===== config.mk =====
export PLATFORM = ihp-sg13g2
export DESIGN_NAME = ascon_dec_release_buffer_flat
export DESIGN_NICKNAME = d
export VERILOG_FILES = /design/src/rtl/ascon_dec_release_buffer_if.sv /design/src/rtl/ascon_dec_release_buffer.sv /design/src/flat_wrapper.sv
export SDC_FILE = /design/constraint.sdc
export NUM_CORES = 1
export LEC_CHECK = 0
export BUFFER_PORTS_ARGS = -buffer_cell sg13g2_buf_2
export CAP_MARGIN = 30
export CORE_ASPECT_RATIO = 0.75
export CORE_MARGIN = 22
export CORE_UTILIZATION = 56
export DETAILED_ROUTE_END_ITERATION = 10
export MAX_ROUTING_LAYER = Metal4
export PLACE_DENSITY_LB_ADDON = 0.05
export RECOVER_POWER = 25
export SLEW_MARGIN = 20
export SYNTH_ARGS = -nofsm -noshare
export SYNTH_HDL_FRONTEND = slang
export SYNTH_SLANG_ARGS = --single-unit

===== constraint.sdc =====
create_clock -name clk -period 1.67 [get_ports clk]
set_input_delay 0.0835 -clock clk [delete_from_list [all_inputs] [get_ports clk]]
set_output_delay 0.0835 -clock clk [all_outputs]
set_load 0.02 [all_outputs]

===== src/rtl/ascon_dec_release_buffer_if.sv =====
// Handshake bundle between the decrypting core, the release buffer and the consumer.
// master drives start/pt/tag/out_ready; slave (the buffer) drives pt_ready, out_* and auth status.
interface ascon_dec_release_buffer_if;
  logic         start;
  logic         pt_valid;
  logic         pt_ready;
  logic [127:0] pt_data;
  logic [4:0]   pt_bytes;
  logic         pt_last;
  logic         tag_valid;
  logic [127:0] tag_calc;
  logic [127:0] tag_rx;
  logic         out_valid;
  logic         out_ready;
  logic [127:0] out_data;
  logic [4:0]   out_bytes;
  logic         out_last;
  logic         auth_done;
  logic         auth_ok;
  logic         err_overflow;

  modport master (
    output start, pt_valid, pt_data, pt_bytes, pt_last,
    output tag_valid, tag_calc, tag_rx, out_ready,
    input  pt_ready, out_valid, out_data, out_bytes, out_last,
    input  auth_done, auth_ok, err_overflow
  );

  modport slave (
    input  start, pt_valid, pt_data, pt_bytes, pt_last,
    input  tag_valid, tag_calc, tag_rx, out_ready,
    output pt_ready, out_valid, out_data, out_bytes, out_last,
    output auth_done, auth_ok, err_overflow
  );
endinterface


===== src/rtl/ascon_dec_release_buffer.sv =====
// Holds decrypted plaintext until the tag verifies, then releases it in order.
// Ports: clk, rst (async high), bus (slave): start, pt_*, tag_*, out_*, auth_*, err_overflow.
module ascon_dec_release_buffer #(
  parameter int DEPTH = 4
) (
  input  logic clk,
  input  logic rst,
  ascon_dec_release_buffer_if.slave bus
);
  localparam int AW = (DEPTH > 1) ? $clog2(DEPTH) : 1;
  localparam int CW = AW + 1;

  typedef enum logic [2:0] {
    IDLE, COLLECT, WAIT_TAG, RELEASE, FAIL
  } state_t;

  state_t        state;
  logic [CW-1:0] count;
  logic [AW-1:0] wr_ptr;
  logic [AW-1:0] rd_ptr;
  logic          auth_done_q;
  logic          auth_ok_q;
  logic          err_q;

  logic [127:0]  mem_data [DEPTH];
  logic [4:0]    mem_bytes [DEPTH];
  logic          mem_last [DEPTH];

  logic pt_ready_w;
  logic pt_fire;
  logic out_valid_w;
  logic out_fire;
  logic tag_diff;
  logic full;

  assign full        = (count == CW'(DEPTH));
  assign pt_ready_w  = (state == COLLECT) && !full;
  // start wins over any same-cycle handshake
  assign pt_fire     = bus.pt_valid && pt_ready_w && !bus.start;
  assign out_valid_w = (state == RELEASE) && (count != '0);
  assign out_fire    = out_valid_w && bus.out_ready && !bus.start;
  // full-width compare, no early exit
  assign tag_diff    = |(bus.tag_calc ^ bus.tag_rx);

  assign bus.pt_ready     = pt_ready_w;
  assign bus.out_valid    = out_valid_w;
  assign bus.out_data     = out_valid_w ? mem_data[rd_ptr] : '0;
  assign bus.out_bytes    = out_valid_w ? mem_bytes[rd_ptr] : '0;
  assign bus.out_last     = out_valid_w & mem_last[rd_ptr];
  assign bus.auth_done    = auth_done_q;
  assign bus.auth_ok      = auth_ok_q;
  assign bus.err_overflow = err_q;

  always_ff @(posedge clk) begin
    if (pt_fire) begin
      mem_data[wr_ptr]  <= bus.pt_data;
      mem_bytes[wr_ptr] <= bus.pt_bytes;
      mem_last[wr_ptr]  <= bus.pt_last;
    end
  end

  always_ff @(posedge clk or posedge rst) begin
    if (rst) begin
      state       <= IDLE;
      count       <= '0;
      wr_ptr      <= '0;
      rd_ptr      <= '0;
      auth_done_q <= 1'b0;
      auth_ok_q   <= 1'b0;
      err_q       <= 1'b0;
    end else begin
      auth_done_q <= 1'b0;
      if (bus.start && state != FAIL) begin
        state     <= COLLECT;
        count     <= '0;
        wr_ptr    <= '0;
        rd_ptr    <= '0;
        auth_ok_q <= 1'b0;
        err_q     <= 1'b0;
      end else begin
        case (state)
          IDLE: ;
          COLLECT: begin
            if (pt_fire) begin
              wr_ptr <= wr_ptr + 1'b1;
              count  <= count + 1'b1;
              if (bus.pt_last)
                state <= WAIT_TAG;
            end else if (bus.pt_valid && full) begin
              err_q <= 1'b1;
              state <= FAIL;
            end
          end
          WAIT_TAG: begin
            if (bus.tag_valid) begin
              auth_done_q <= 1'b1;
              auth_ok_q   <= !tag_diff;
              state       <= tag_diff ? FAIL : RELEASE;
            end
          end
          RELEASE: begin
            if (out_fire) begin
              rd_ptr <= rd_ptr + 1'b1;
              count  <= count - 1'b1;
              if (mem_last[rd_ptr]) begin
                count <= '0;
                state <= IDLE;
              end
            end
          end
          FAIL: begin
            count  <= '0;
            wr_ptr <= '0;
            rd_ptr <= '0;
            state  <= IDLE;
          end
          default: state <= IDLE;
        endcase
      end
    end
  end
endmodule


===== src/flat_wrapper.sv =====
// flat-port wrapper written by rule: the top's interface ports become plain ports
module ascon_dec_release_buffer_flat 
#(
  parameter int DEPTH = 4
)
  (clk, rst, bus_start, bus_pt_valid, bus_pt_data, bus_pt_bytes, bus_pt_last, bus_tag_valid, bus_tag_calc, bus_tag_rx, bus_out_ready, bus_pt_ready, bus_out_valid, bus_out_data, bus_out_bytes, bus_out_last, bus_auth_done, bus_auth_ok, bus_err_overflow);
  ascon_dec_release_buffer_if bus_i ();
  input  logic clk;
  input  logic rst;
  input wire logic [$bits(bus_i.start)-1:0] bus_start;
  input wire logic [$bits(bus_i.pt_valid)-1:0] bus_pt_valid;
  input wire logic [$bits(bus_i.pt_data)-1:0] bus_pt_data;
  input wire logic [$bits(bus_i.pt_bytes)-1:0] bus_pt_bytes;
  input wire logic [$bits(bus_i.pt_last)-1:0] bus_pt_last;
  input wire logic [$bits(bus_i.tag_valid)-1:0] bus_tag_valid;
  input wire logic [$bits(bus_i.tag_calc)-1:0] bus_tag_calc;
  input wire logic [$bits(bus_i.tag_rx)-1:0] bus_tag_rx;
  input wire logic [$bits(bus_i.out_ready)-1:0] bus_out_ready;
  output wire logic [$bits(bus_i.pt_ready)-1:0] bus_pt_ready;
  output wire logic [$bits(bus_i.out_valid)-1:0] bus_out_valid;
  output wire logic [$bits(bus_i.out_data)-1:0] bus_out_data;
  output wire logic [$bits(bus_i.out_bytes)-1:0] bus_out_bytes;
  output wire logic [$bits(bus_i.out_last)-1:0] bus_out_last;
  output wire logic [$bits(bus_i.auth_done)-1:0] bus_auth_done;
  output wire logic [$bits(bus_i.auth_ok)-1:0] bus_auth_ok;
  output wire logic [$bits(bus_i.err_overflow)-1:0] bus_err_overflow;
  assign bus_i.start = bus_start;
  assign bus_i.pt_valid = bus_pt_valid;
  assign bus_i.pt_data = bus_pt_data;
  assign bus_i.pt_bytes = bus_pt_bytes;
  assign bus_i.pt_last = bus_pt_last;
  assign bus_i.tag_valid = bus_tag_valid;
  assign bus_i.tag_calc = bus_tag_calc;
  assign bus_i.tag_rx = bus_tag_rx;
  assign bus_i.out_ready = bus_out_ready;
  assign bus_pt_ready = bus_i.pt_ready;
  assign bus_out_valid = bus_i.out_valid;
  assign bus_out_data = bus_i.out_data;
  assign bus_out_bytes = bus_i.out_bytes;
  assign bus_out_last = bus_i.out_last;
  assign bus_auth_done = bus_i.auth_done;
  assign bus_auth_ok = bus_i.auth_ok;
  assign bus_err_overflow = bus_i.err_overflow;
  ascon_dec_release_buffer #(.DEPTH(DEPTH)) u_core (.clk(clk), .rst(rst), .bus(bus_i));
endmodule

; ---- Word level (Yosys, flattened, before mapping)
; Memory sizes are Yosys's and may differ from the RTL's.
; Cells that the tools add are included.
[word_totals]
register_bits = 13
mem_bits_rw = 536
in_bits = 396
output_inout_bits = 139
word_cells = 91
memories = 3
[op_classes]
add_sub_neg = 4
eq_ne = 14
mux = 34
n_bitwise = 2
n_reduce_logical = 27
[mem_list]
columns = memory, words, word_bits, rd, rd_ports_with_merged_regs, wr, line
row1 = u_core.mem_data, 4, 128, 1, 0, 1, ascon_dec_release_buffer.sv:25  ; logic [127:0] mem_data [DEPTH];
row2 = u_core.mem_bytes, 4, 5, 1, 0, 1, ascon_dec_release_buffer.sv:26  ; logic [4:0] mem_bytes [DEPTH];
row3 = u_core.mem_last, 4, 1, 1, 0, 1, ascon_dec_release_buffer.sv:27  ; logic mem_last [DEPTH];
[op_table]
columns = operator, n
row1 = 2-to-1 mux 128 bit, 1
row2 = OR reduction 128 bit, 1
row3 = bitwise XOR 128 bit, 1
row4 = 2-to-1 mux 3 bit, 12
row5 = 2-to-1 mux 1 bit, 12
row6 = one-hot mux 3 bit (4 select lines), 1
row7 = inequality test 3 x 2 -> 1 bit (second input constant), 3
row8 = one-hot mux 3 bit (3 select lines), 1
row9 = nonzero test 3 bit, 3
row10 = logical AND 1 bit, 8
row11 = 2-to-1 mux 2 bit, 4
row12 = one-hot mux 2 bit (2 select lines), 2
row13 = nonzero test 2 bit, 4
row14 = == test 3 x 2 -> 1 bit (second input constant), 2
row15 = == test 3 bit (second input constant), 2
row16 = inequality test 3 bit (second input constant), 2
row17 = AND reduction 2 bit, 3
row18 = AND reduction 3 bit, 2
row19 = AND reduction 6 bit, 1
row20 = 2-to-1 mux 5 bit, 1
row21 = adder 2 x 1 -> 2 bit (second input constant), 2
row22 = inequality test 4 x 3 -> 1 bit (second input constant), 1
row23 = inequality test 4 bit (second input constant), 1
row24 = nonzero test 4 bit, 1
row25 = 8 further kinds, 10

; ---- Logic depth before layout (Yosys ltp)
; Gate-level depths: netlist of run 1.
[logic_depth]
ltp_word = 8
depth_mapped = 11
mapped_depth_nobuf = 6

; ---- Worst setup path after synthesis of run 1
; OpenSTA, ideal clock, no wires.
[synth_timing]
path_kind = register to register
start = reg u_core.count[0]
end = mem u_core.mem_data[0][56]
setup_time_ps = 118
t_arrival_ps = 1245
required_ps = 1552
setup_slack_ps = 307
path_stages_with_launch = 12
synth_period_minus_slack_ps = 1363
cell_sequence = dfrbpq_1 -> buf_8 -> or2_2 -> buf_4 -> o21ai_1 -> buf_4 -> nor4_2 -> nand3b_1 -> buf_4 -> buf_16 -> buf_8 -> mux2_1
[synth_via]
elab_chain_len = 7
[synth_rtl]
columns = element, line
row1 = start: declaration, ascon_dec_release_buffer.sv:18  ; logic [CW-1:0] count;
row2 = start signal: assignment, ascon_dec_release_buffer.sv:86  ; count <= count + 1'b1;
row3 = start signal: assignment, ascon_dec_release_buffer.sv:104  ; count <= count - 1'b1;
row4 = == test 3 bit, ascon_dec_release_buffer.sv:36  ; assign full = (count == CW'(DEPTH));
row5 = zero test 1 bit, ascon_dec_release_buffer.sv:37  ; assign pt_ready_w = (state == COLLECT) && !full;
row6 = logical AND 1 bit, ascon_dec_release_buffer.sv:37
row7 = logical AND 1 bit (2 in a row), ascon_dec_release_buffer.sv:39  ; assign pt_fire = bus.pt_valid && pt_ready_w && !bus.start;
row8 = 2-to-1 mux 1 bit, ascon_dec_release_buffer.sv:55  ; if (pt_fire) begin
row9 = 2-to-1 mux 1 bit (not written as such), ascon_dec_release_buffer.sv:56  ; mem_data[wr_ptr] <= bus.pt_data;
row10 = end: declaration, ascon_dec_release_buffer.sv:25
; Every way passes these cells.

; ---- Worst setup path after layout of run 1
[layout_timing]
start = reg u_core.count[0]
end = mem u_core.mem_data[3][83]
; The elaborated chain is that of the path after synthesis.

==> impl_metrics.csv, run 1 <==
group,metric,value,unit
outcome,status,"finished with violations",
outcome,violations,"fanout limit",
place,gp_congestion,0.821,
logic_synthesis,synthSimpleGateAreaFrac,4.63,%
logic_synthesis,yosysWarnings,1,
logic_synthesis,synth_comb_area_leader,"multiplexers",
final_layout,fin_nets,3519,
timing,drv_fanout,1,
logic_synthesis,synth_cell_types,31,
critical_path,crit_fanout,8,
final_layout,fin_util,74.2,%
critical_path,crit_path_end_kind,"flip-flop",
job,drv_cap,0,
place,place_hpwl,83.0,mm
clock_network,max-clock-path-buffers,3,
drt,dr.pass1.iters,4,
place,dp_slack,0.00694,ns
floorplanning,num_io_pins,535,
final_layout,antenna_cells,0,
timing,finClkSkew,0.00801,ns
clock_network,clk_pin_slew,0.02,ns
logic_synthesis,ys_seq_area_share,55.6,%
power_and_ir_drop,p_leak,1940,nW
grt,grt_pass1_wl,155,mm
logic_synthesis,synthMuxAreaShare,30.8,%
grt,grt_overflow,0,
logic_synthesis,syn-instance-count,1748,
timing,setup_tns,0,ns
clock_network,clock_latency,0.33,ns
logic_synthesis,synth_seq_cells,549,
floorplanning,fp-row-count,67,
timing,maxSlewViolCount,0,
timing,worst_pin_slew,0.330,ns
critical_path,critPathRequiredTime,1.88,ns
clock_network,cts_tree,"built",
floorplanning,die_w,383,um
clock_network,cts.sinks,549,
critical_path,crit_arrival,1.77,ns
grt,grt_util_all_layers,16.2,%
timing,min_period_over_period,93.4,%
drt,post_drt_wl_per_cell,33.5,um
drt,drt_iter0_drc,755,
critical_path,crit_path_start_kind,"flip-flop",
drt,routed_via_density,5.69,
timing,slew_headroom,86.9,%
timing,rsz0062_at_grt,"true",
floorplanning,initial_core_util,56.4,%
final_layout,stdcell_count,3133,
power_and_ir_drop,vdd_drop_max,10500,uV
final_layout,layout-drive-gt1-share,23.8,%
critical_path,path_class,"reg2reg",
drt,drc,0,
final_layout,syn_to_final_growth,31.7,%
worst_hold_path,hp-class,"in2async",
logic_synthesis,synth_area_per_cell,27.7,um^2
grt,grt_max_degree,17,
floorplanning,taps,0,
drt,drt.antenna.violating_nets,0,
clock_network,cts-htree-levels,4,
timing,finalHoldViolations,0,
floorplanning,die_h,299,um
timing,fmax,641,MHz
drt,wl,105,mm
logic_synthesis,ys.flop_type,"dfrbpq_1",
timing,setup_viol,0,
place,place_inst,2894,
logic_synthesis,synth_xor_area_share,3.90,%
logic_synthesis,synth_compound_area_share,0.424,%
floorplanning,coreArea,85800,um^2
clock_network,cts-root-buf,"buf_16",
timing,setup_ws,0.110,ns
timing,period_needed,1.56,ns
clock_network,cts_buffers,86,
grt,grt_pass1_vias,19628,
logic_synthesis,synth_area,48400,um^2
floorplanning,fp.dieArea,114000,um^2
grt,antenna_found_initial,0,
power_and_ir_drop,power.density,710,nW/um^2
drt,num_vias,17816,
place,numPortBuffers,534,
-- flip-flops by register name, indices dropped and copies added, names as in the netlist --
| name | cells |
|---|---|
| u_core.bus.auth_done | 1 |
| u_core.mem_bytes | 20 |
| u_core.count | 3 |
| u_core.state | 3 |
| u_core.mem_last | 4 |
| u_core.bus.err_overflow | 1 |
| u_core.wr_ptr | 2 |
| u_core.bus.auth_ok | 1 |
| u_core.mem_data | 512 |
| u_core.rd_ptr | 2 |
-- cells in the final DEF, fill, tap and decap left out, types with 2 or more instances in the layout --
cell           instances
buf_2                587
dfrbpq_1             547
mux2_1               540
tiehi                536
and2_1               138
dlygate4sd3_1        136
mux4_1               134
xnor2_1              129
buf_1                101
buf_16                97
nand4_1               37
buf_4                 37
buf_8                 17
nor2_1                15
o21ai_1               13
nor4_1                11
nand2_1               10
inv_1                  9
a21oi_1                7
nand3_1                7
nand3b_1               4
nand2b_1               4
nor3_1                 3
and2_2                 2
dfrbpq_2               2
-- stage by stage --
step | power, W | instance area, um^2 | hold slack [ns]
finish | 0.0452 | 63700 | 0.130
global route | 0.0466 | 63700 | 0.114
CTS | 0.0453 | 63500 | 0.0482
global placement | 0.0323 | 56800 | 0.283
detailed placement | 0.0326 | 56800 | 0.288
floorplan | 0.0306 | 52200 | 0.189
-- repair_timing --
action / CTS / global route
gates resized for setup: 19 / 41
hold buffers: 136 / 0
setup buffers: 3 / 2
endpoints found under the hold margin: 540 / 0
pin swaps: 2 / 2
setup endpoints to repair: 105 / 135
-- power breakdown --
group	total [W]	switching (W)	internal, W
clock	0.0125	0.00403	0.00847
sequential	0.0262	0.00168	0.0245
combinational	0.00659	0.00215	0.00444
-- cell usage after synthesis, types with 9 or more instances --
cell type  number  area [um^2]
nor4_1         11          120
buf_4          34          494
inv_1           9         49.0
buf_1          53          385
xnor2_1       129         1870
nand4_1        37          403
nor2_1         16          116
mux2_1        540         9800
o21ai_1        13          118
nand2_1        10         72.6
and2_1        140         1270
dfrbpq_1      549        26900
buf_16         24         1090
mux4_1        134         5110
-- critical path: stages (launching register included) --
cell      delay, ns
dfrbpq_1       0.19
or2_2          0.10
o21ai_1        0.09
nor4_2         0.19
buf_2          0.14
nand3_1        0.13
buf_4          0.15
buf_4          0.12
buf_2          0.16
mux2_1         0.16
-- area by class of cell --
| class | count | area (um^2) |
|---|---|---|
| clock buffers | 98 | 4420 |
| tie cells | 536 | 3890 |
| fillers | 3346 | 22100 |
| multi-input cells | 1064 | 19200 |
| flip-flops and latches | 549 | 26900 |
| inverters | 9 | 49.0 |
| repair buffers | 877 | 9190 |
-- per-layer routing --
| layer | up-vias | wire (um) | share of wire (%) | GRT usage, % |
|---|---|---|---|---|
| Metal1 | 9163 | - | - | - |
| Metal2 | 8376 | 58600 | 56 | 29.9 |
| Metal3 | 277 | 44000 | 42 | 18.0 |
| Metal4 | 0 | 2250 | 2.1 | 0.159 |
| Metal5 | - | 0 | 0 | - |
-- kinds of logic after synthesis --
kind of cell | Yosys count
flops | 549
mux | 674
buf+inv | 134
compound gates | 22
xor+xnor | 130
simple gates | 238
other cells | 1
-- worst paths after layout --
| path | start | to | slack [ns] | cells past startpoint |
|---|---|---|---|---|
| worst min register to register | u_core.bus.auth_ok | u_core.bus.auth_ok | 0.29 | 2 |
| worst max-delay path | u_core.count[0] | u_core.mem_data[3][83] | 0.11 | 9 |
| worst min-delay path | rst | u_core.rd_ptr[1] | 0.13 | 2 |
| max in group asynchronous | rst | u_core.count[2] | 1.22 | 3 |
| min in group clk | bus_start | u_core.wr_ptr[1] | 0.13 | 3 |
| worst max register to register | u_core.count[0] | u_core.mem_data[3][83] | 0.11 | 9 |
No activity file was read; power rests on OpenSTA's default activity.
==> run 2, diff against run 1 <==
Settings changed: PLACE_DENSITY set to 0.92, PLACE_DENSITY_LB_ADDON 0.05 to not set.
==> impl_metrics.csv, run 2 (synthesis gave the netlist of run 1 again) <==
group,metric,value,unit
floorplanning,die_w,383,um
final_layout,antenna_cells,0,
power_and_ir_drop,p_leak,2010,nW
critical_path,cpLargestDelayFamily,"buffers and inverters",
clock_network,clk_pin_slew,0.03,ns
grt,antenna_found_initial,0,
place,numPortBuffers,534,
timing,whs,0.102,ns
critical_path,cp_num_buf_inv,4,
floorplanning,initial_core_util,56.4,%
drt,dr.pass1.iters,4,
drt,drt.antenna.violating_nets,0,
clock_network,cts-root-buf,"buf_16",
final_layout,fill_cells,3030,
timing,min_period_over_period,97.1,%
outcome,violations,"fanout limit",
final_layout,layout-drive-gt1-share,23.8,%
power_and_ir_drop,vdd_drop_max,8170,uV
floorplanning,die_h,299,um
timing,setup_viol,0,
grt,grt_util_all_layers,17.3,%
critical_path,crit_chain,"nand2b_2, nor4_2, buf_2, nand3_1, buf_4, buf_4, buf_2, mux2_1",
critical_path,crit_path_end_kind,"flip-flop",
place,place_hpwl,83.4,mm
drt,drc,0,
final_layout,stdcell_count,3120,
grt,grt_max_degree,17,
final_layout,final_cell_mix,"buf_2, dfrbpq_1, mux2_1, tiehi, and2_1",
timing,maxSlewViolCount,0,
floorplanning,fp.dieArea,114000,um^2
final_layout,final_common_cell,"buf_2",
final_layout,top_regs,"u_core.mem_data (512), u_core.mem_bytes (20), u_core.mem_last (4)",
grt,grt_overflow,0,
critical_path,path_class,"reg2reg",
critical_path,crit_path_start_kind,"flip-flop",
critical_path,crit_fanout,8,
timing,period_needed,1.62,ns
grt,grt_pass1_wl,165,mm
critical_path,cpPeakStageDelay,0.22,ns
critical_path,cpMaxStageDelayCell,"dfrbpq_1",
floorplanning,coreArea,85800,um^2
clock_network,cts.sinks,549,
floorplanning,fp-row-count,67,
clock_network,cts-htree-levels,4,
grt,grt_pass1_vias,20221,
outcome,status,"finished with violations",
drt,post_drt_wl_per_cell,36.5,um
floorplanning,num_io_pins,535,
worst_hold_path,hp-class,"in2reg",
critical_path,r2r_setup_slack,0.05,ns
timing,worst_pin_slew,0.382,ns
clock_network,cts_buffers,86,
final_layout,syn_to_final_growth,31.4,%
place,place_inst,2881,
drt,drt_iter0_drc,1154,
drt,num_vias,18788,
drt,wl,114,mm
timing,finClkSkew,0.0113,ns
critical_path,crit_arrival,1.81,ns
drt,routed_via_density,6.02,
critical_path,critPathRequiredTime,1.86,ns
clock_network,max-clock-path-buffers,3,
timing,finalHoldViolations,0,
place,gp_congestion,0.717,
timing,slew_headroom,84.8,%
final_layout,largest_register_ffs,512,
final_layout,regMostFlops,"u_core.mem_data",
clock_network,cts_tree,"built",
job,drv_cap,0,
floorplanning,taps,0,
timing,drv_fanout,1,
power_and_ir_drop,power.density,721,nW/um^2
timing,fmax,617,MHz
final_layout,fin_nets,3506,
clock_network,clock_latency,0.33,ns
[run 2: through the flow]
stage | worst slack (ns) | TNS, ns | area, um^2 | total power, W | util (%)
4_1_cts | 0.000687 | 0 | 63400 | 0.0456 | 73.9
3_5_place_dp | -0.0158 | -0.0911 | 56700 | 0.0327 | 66.1
5_1_grt | -0.0247 | -0.273 | 63600 | 0.0471 | 74.1
2_1_floorplan | 0.307 | 0 | 52200 | 0.0306 | -
3_3_place_gp | 0.102 | 0 | 56700 | 0.0322 | 66.1
6_report | 0.0491 | 0 | 63600 | 0.0458 | 74.1
[run 2: final cells by class]
cell class              count  area (um^2)  area share [%]
multi-input cells        1064        19200            30.3
flip-flops and latches    549        26900            42.3
repair buffers            864         9070            14.3
inverters                   9         49.0          0.0771
tie cells                 536         3890            6.12
clock buffers              98         4420            6.96
[run 2: layer usage]
layer	vias to the layer above	routed length, um	track usage (%)	part of all wire, %
Metal1	9136	-	-	-
Metal2	9078	65500	33.7	57
Metal3	574	44000	17.7	39
Metal4	0	4460	0.315	3.9
Metal5	-	0	-	0
[run 2: worst min-delay path, cell delays in order]
cell	delay, ns
buf_2	0.07
buf_1	0.16
a21oi_1	0.06
[run 2: repair_timing]
action	CTS	global route
cloned	0	0
hold endpoints to repair	536	0
gates resized for setup	19	29
setup buffers	4	1
hold buffers	136	0
pin swaps	3	1
endpoints found under the setup margin	150	207
[run 2: final timing paths]
check	to	cells past startpoint	start
setup / recovery	u_core.mem_data[2][19]	8	u_core.state[2]
hold / removal	u_core.wr_ptr[1]	3	bus_start
setup reg to reg	u_core.mem_data[2][19]	8	u_core.state[2]
hold reg to reg	u_core.bus.err_overflow	2	u_core.bus.err_overflow
max in group asynchronous	u_core.rd_ptr[1]	3	rst
min in group asynchronous	u_core.bus.err_overflow	2	rst
[run 2: power breakdown]
group / internal [W] / total [W] / switching, W
sequential: 0.0245 / 0.0264 / 0.00191
combinational: 0.00444 / 0.00682 / 0.00238
clock: 0.00847 / 0.0126 / 0.00417
==> run 3, diff against run 2 <==
Clock period 1.67 ns to 1.5 ns, I/O delays scaled along.
==> impl_metrics.csv, run 3 (synthesis gave the netlist of run 1 again) <==
group,metric,value,unit
outcome,status,"finished with violations",
outcome,violations,"fanout limit",
job,drv_cap,0,
critical_path,crit_path_end_kind,"output port",
grt,metal4_usage,0.838,%
grt,grtUsagemetal3,18.5,%
final_layout,layout-drive-gt1-share,27.0,%
final_layout,final_common_cell,"dfrbpq_1",
drt,drt.antenna.violating_nets,0,
floorplanning,num_io_pins,535,
drt,wl,133,mm
timing,setup_tns,0,ns
critical_path,cpPeakStageDelay,0.28,ns
floorplanning,fp.dieArea,114000,um^2
timing,finClkSkew,0.00555,ns
floorplanning,coreArea,85800,um^2
timing,period_needed,1.49,ns
final_layout,antenna_cells,0,
clock_network,max-clock-path-buffers,3,
timing,slew_headroom,87.2,%
final_layout,fin_util,78.4,%
drt,num_vias,20399,
timing,rsz0062_at_grt,"true",
final_layout,top_regs,"u_core.mem_data (512), u_core.mem_bytes (20), u_core.mem_last (4)",
critical_path,cpMaxStageDelayCell,"mux4_1",
drt,drc,0,
timing,fmax,673,MHz
grt,grt_max_degree,17,
critical_path,crit_path_start_kind,"flip-flop",
clock_network,clk_pin_slew,0.02,ns
clock_network,cts-htree-levels,4,
final_layout,fin_nets,3556,
grt,top_usage_layer,"Metal2",
clock_network,clock_latency,0.32,ns
power_and_ir_drop,p_leak,1920,nW
final_layout,final_cell_mix,"dfrbpq_1, mux2_1, tiehi, buf_2, buf_8",
floorplanning,initial_core_util,56.4,%
floorplanning,die_w,383,um
place,gp_congestion,0.727,
floorplanning,taps,0,
critical_path,critPathRequiredTime,1.42,ns
critical_path,r2r_setup_slack,0.03,ns
grt,grt_pass1_wl,179,mm
timing,setup_viol,0,
clock_network,cts_tree,"built",
drt,drt_iter0_drc,1702,
grt,antenna_found_initial,0,
worst_hold_path,hp-class,"in2reg",
floorplanning,fp-row-count,67,
final_layout,syn_to_final_growth,39.2,%
place,place_hpwl,84.1,mm
timing,finalHoldViolations,0,
floorplanning,die_h,299,um
timing,maxSlewViolCount,0,
critical_path,crit_chain,"buf_16, buf_8, buf_4, mux4_1, and2_1, buf_8",
clock_network,cts-root-buf,"buf_16",
drt,post_drt_wl_per_cell,42.0,um
place,numPortBuffers,534,
final_layout,regMostFlops,"u_core.mem_data",
grt,grt_pass1_vias,20905,
power_and_ir_drop,vdd_drop_max,8260,uV
critical_path,crit_fanout,8,
critical_path,path_class,"reg2out",
critical_path,critPathMostFrequentCell,"buf_8",
timing,drv_fanout,1,
grt,grt_util_all_layers,18.8,%
final_layout,largest_register_ffs,512,
clock_network,cts.sinks,549,
drt,routed_via_density,6.44,
drt,dr.pass1.iters,5,
grt,gr-usage-metal2,37.2,%
timing,worst_pin_slew,0.321,ns
grt,grt_overflow,0,
critical_path,crit_arrival,1.41,ns
power_and_ir_drop,power.density,779,nW/um^2
timing,min_period_over_period,99.0,%
clock_network,cts_buffers,86,
## run 3: changes by cell type in the layout (fill, tap and decap cells not counted), sizes merged
cell	change
buf	+50
## run 3: final cells by class
cell class,count,area [um^2]
inverters,9,50.8
fillers,2664,18500
flip-flops and latches,549,26900
tie cells,536,3890
repair buffers,914,12700
clock buffers,98,4420
multi-input cells,1064,19300
## run 3: worst max-delay path: cells and delay by family (launching register included)
family | cells | cell delay [ns]
muxes | 1 | 0.28
and+or+nand+nor | 1 | 0.12
DFF | 1 | 0.25
buffers and inverters | 4 | 0.43
## run 3: per-stage QoR
| step | instance area [um^2] | power (W) | setup slack [ns] | hold slack (ns) | cells |
|---|---|---|---|---|---|
| detailed placement | 57100 | 0.0364 | -0.0488 | 0.282 | 2893 |
| CTS | 64900 | 0.0510 | -0.0255 | 0.0266 | 3142 |
| floorplan | 52200 | 0.0341 | 0.137 | 0.180 | 2283 |
| global route | 67300 | 0.0536 | -0.0909 | 0.0542 | 3170 |
| finish | 67300 | 0.0524 | 0.0146 | 0.0943 | 3170 |
| global placement | 57100 | 0.0358 | 0.0334 | 0.277 | 2893 |
## run 3: path summary, 6_finish.rpt
check | from | to | cells past startpoint
max | u_core.rd_ptr[0] | bus_out_data[77] | 6
min | bus_start | u_core.wr_ptr[1] | 3
max reg2reg | u_core.count[0] | u_core.mem_data[1][81] | 10
min reg2reg | u_core.bus.err_overflow | u_core.bus.err_overflow | 2
max in group asynchronous | rst | u_core.rd_ptr[0] | 3
min in group asynchronous | rst | u_core.count[1] | 2
## run 3: power breakdown
part	total, W	switching [W]	internal [W]
clock	0.0142	0.00478	0.00943
sequential	0.0297	0.00249	0.0273
combinational	0.00847	0.00310	0.00538
## run 3: repair_timing
item / CTS / global route
pin swaps: 5 / 7
setup buffers: 15 / 31
setup endpoints to repair: 231 / 529
gates resized for setup: 143 / 243
hold endpoints to repair: 538 / 0
hold buffers: 136 / 0
## run 3: metal layers
metal / vias up / routed length [um]
Metal1: 9243 / -
Metal2: 10147 / 76000
Metal3: 1009 / 47700
Metal4: 0 / 9280
Metal5: - / 0
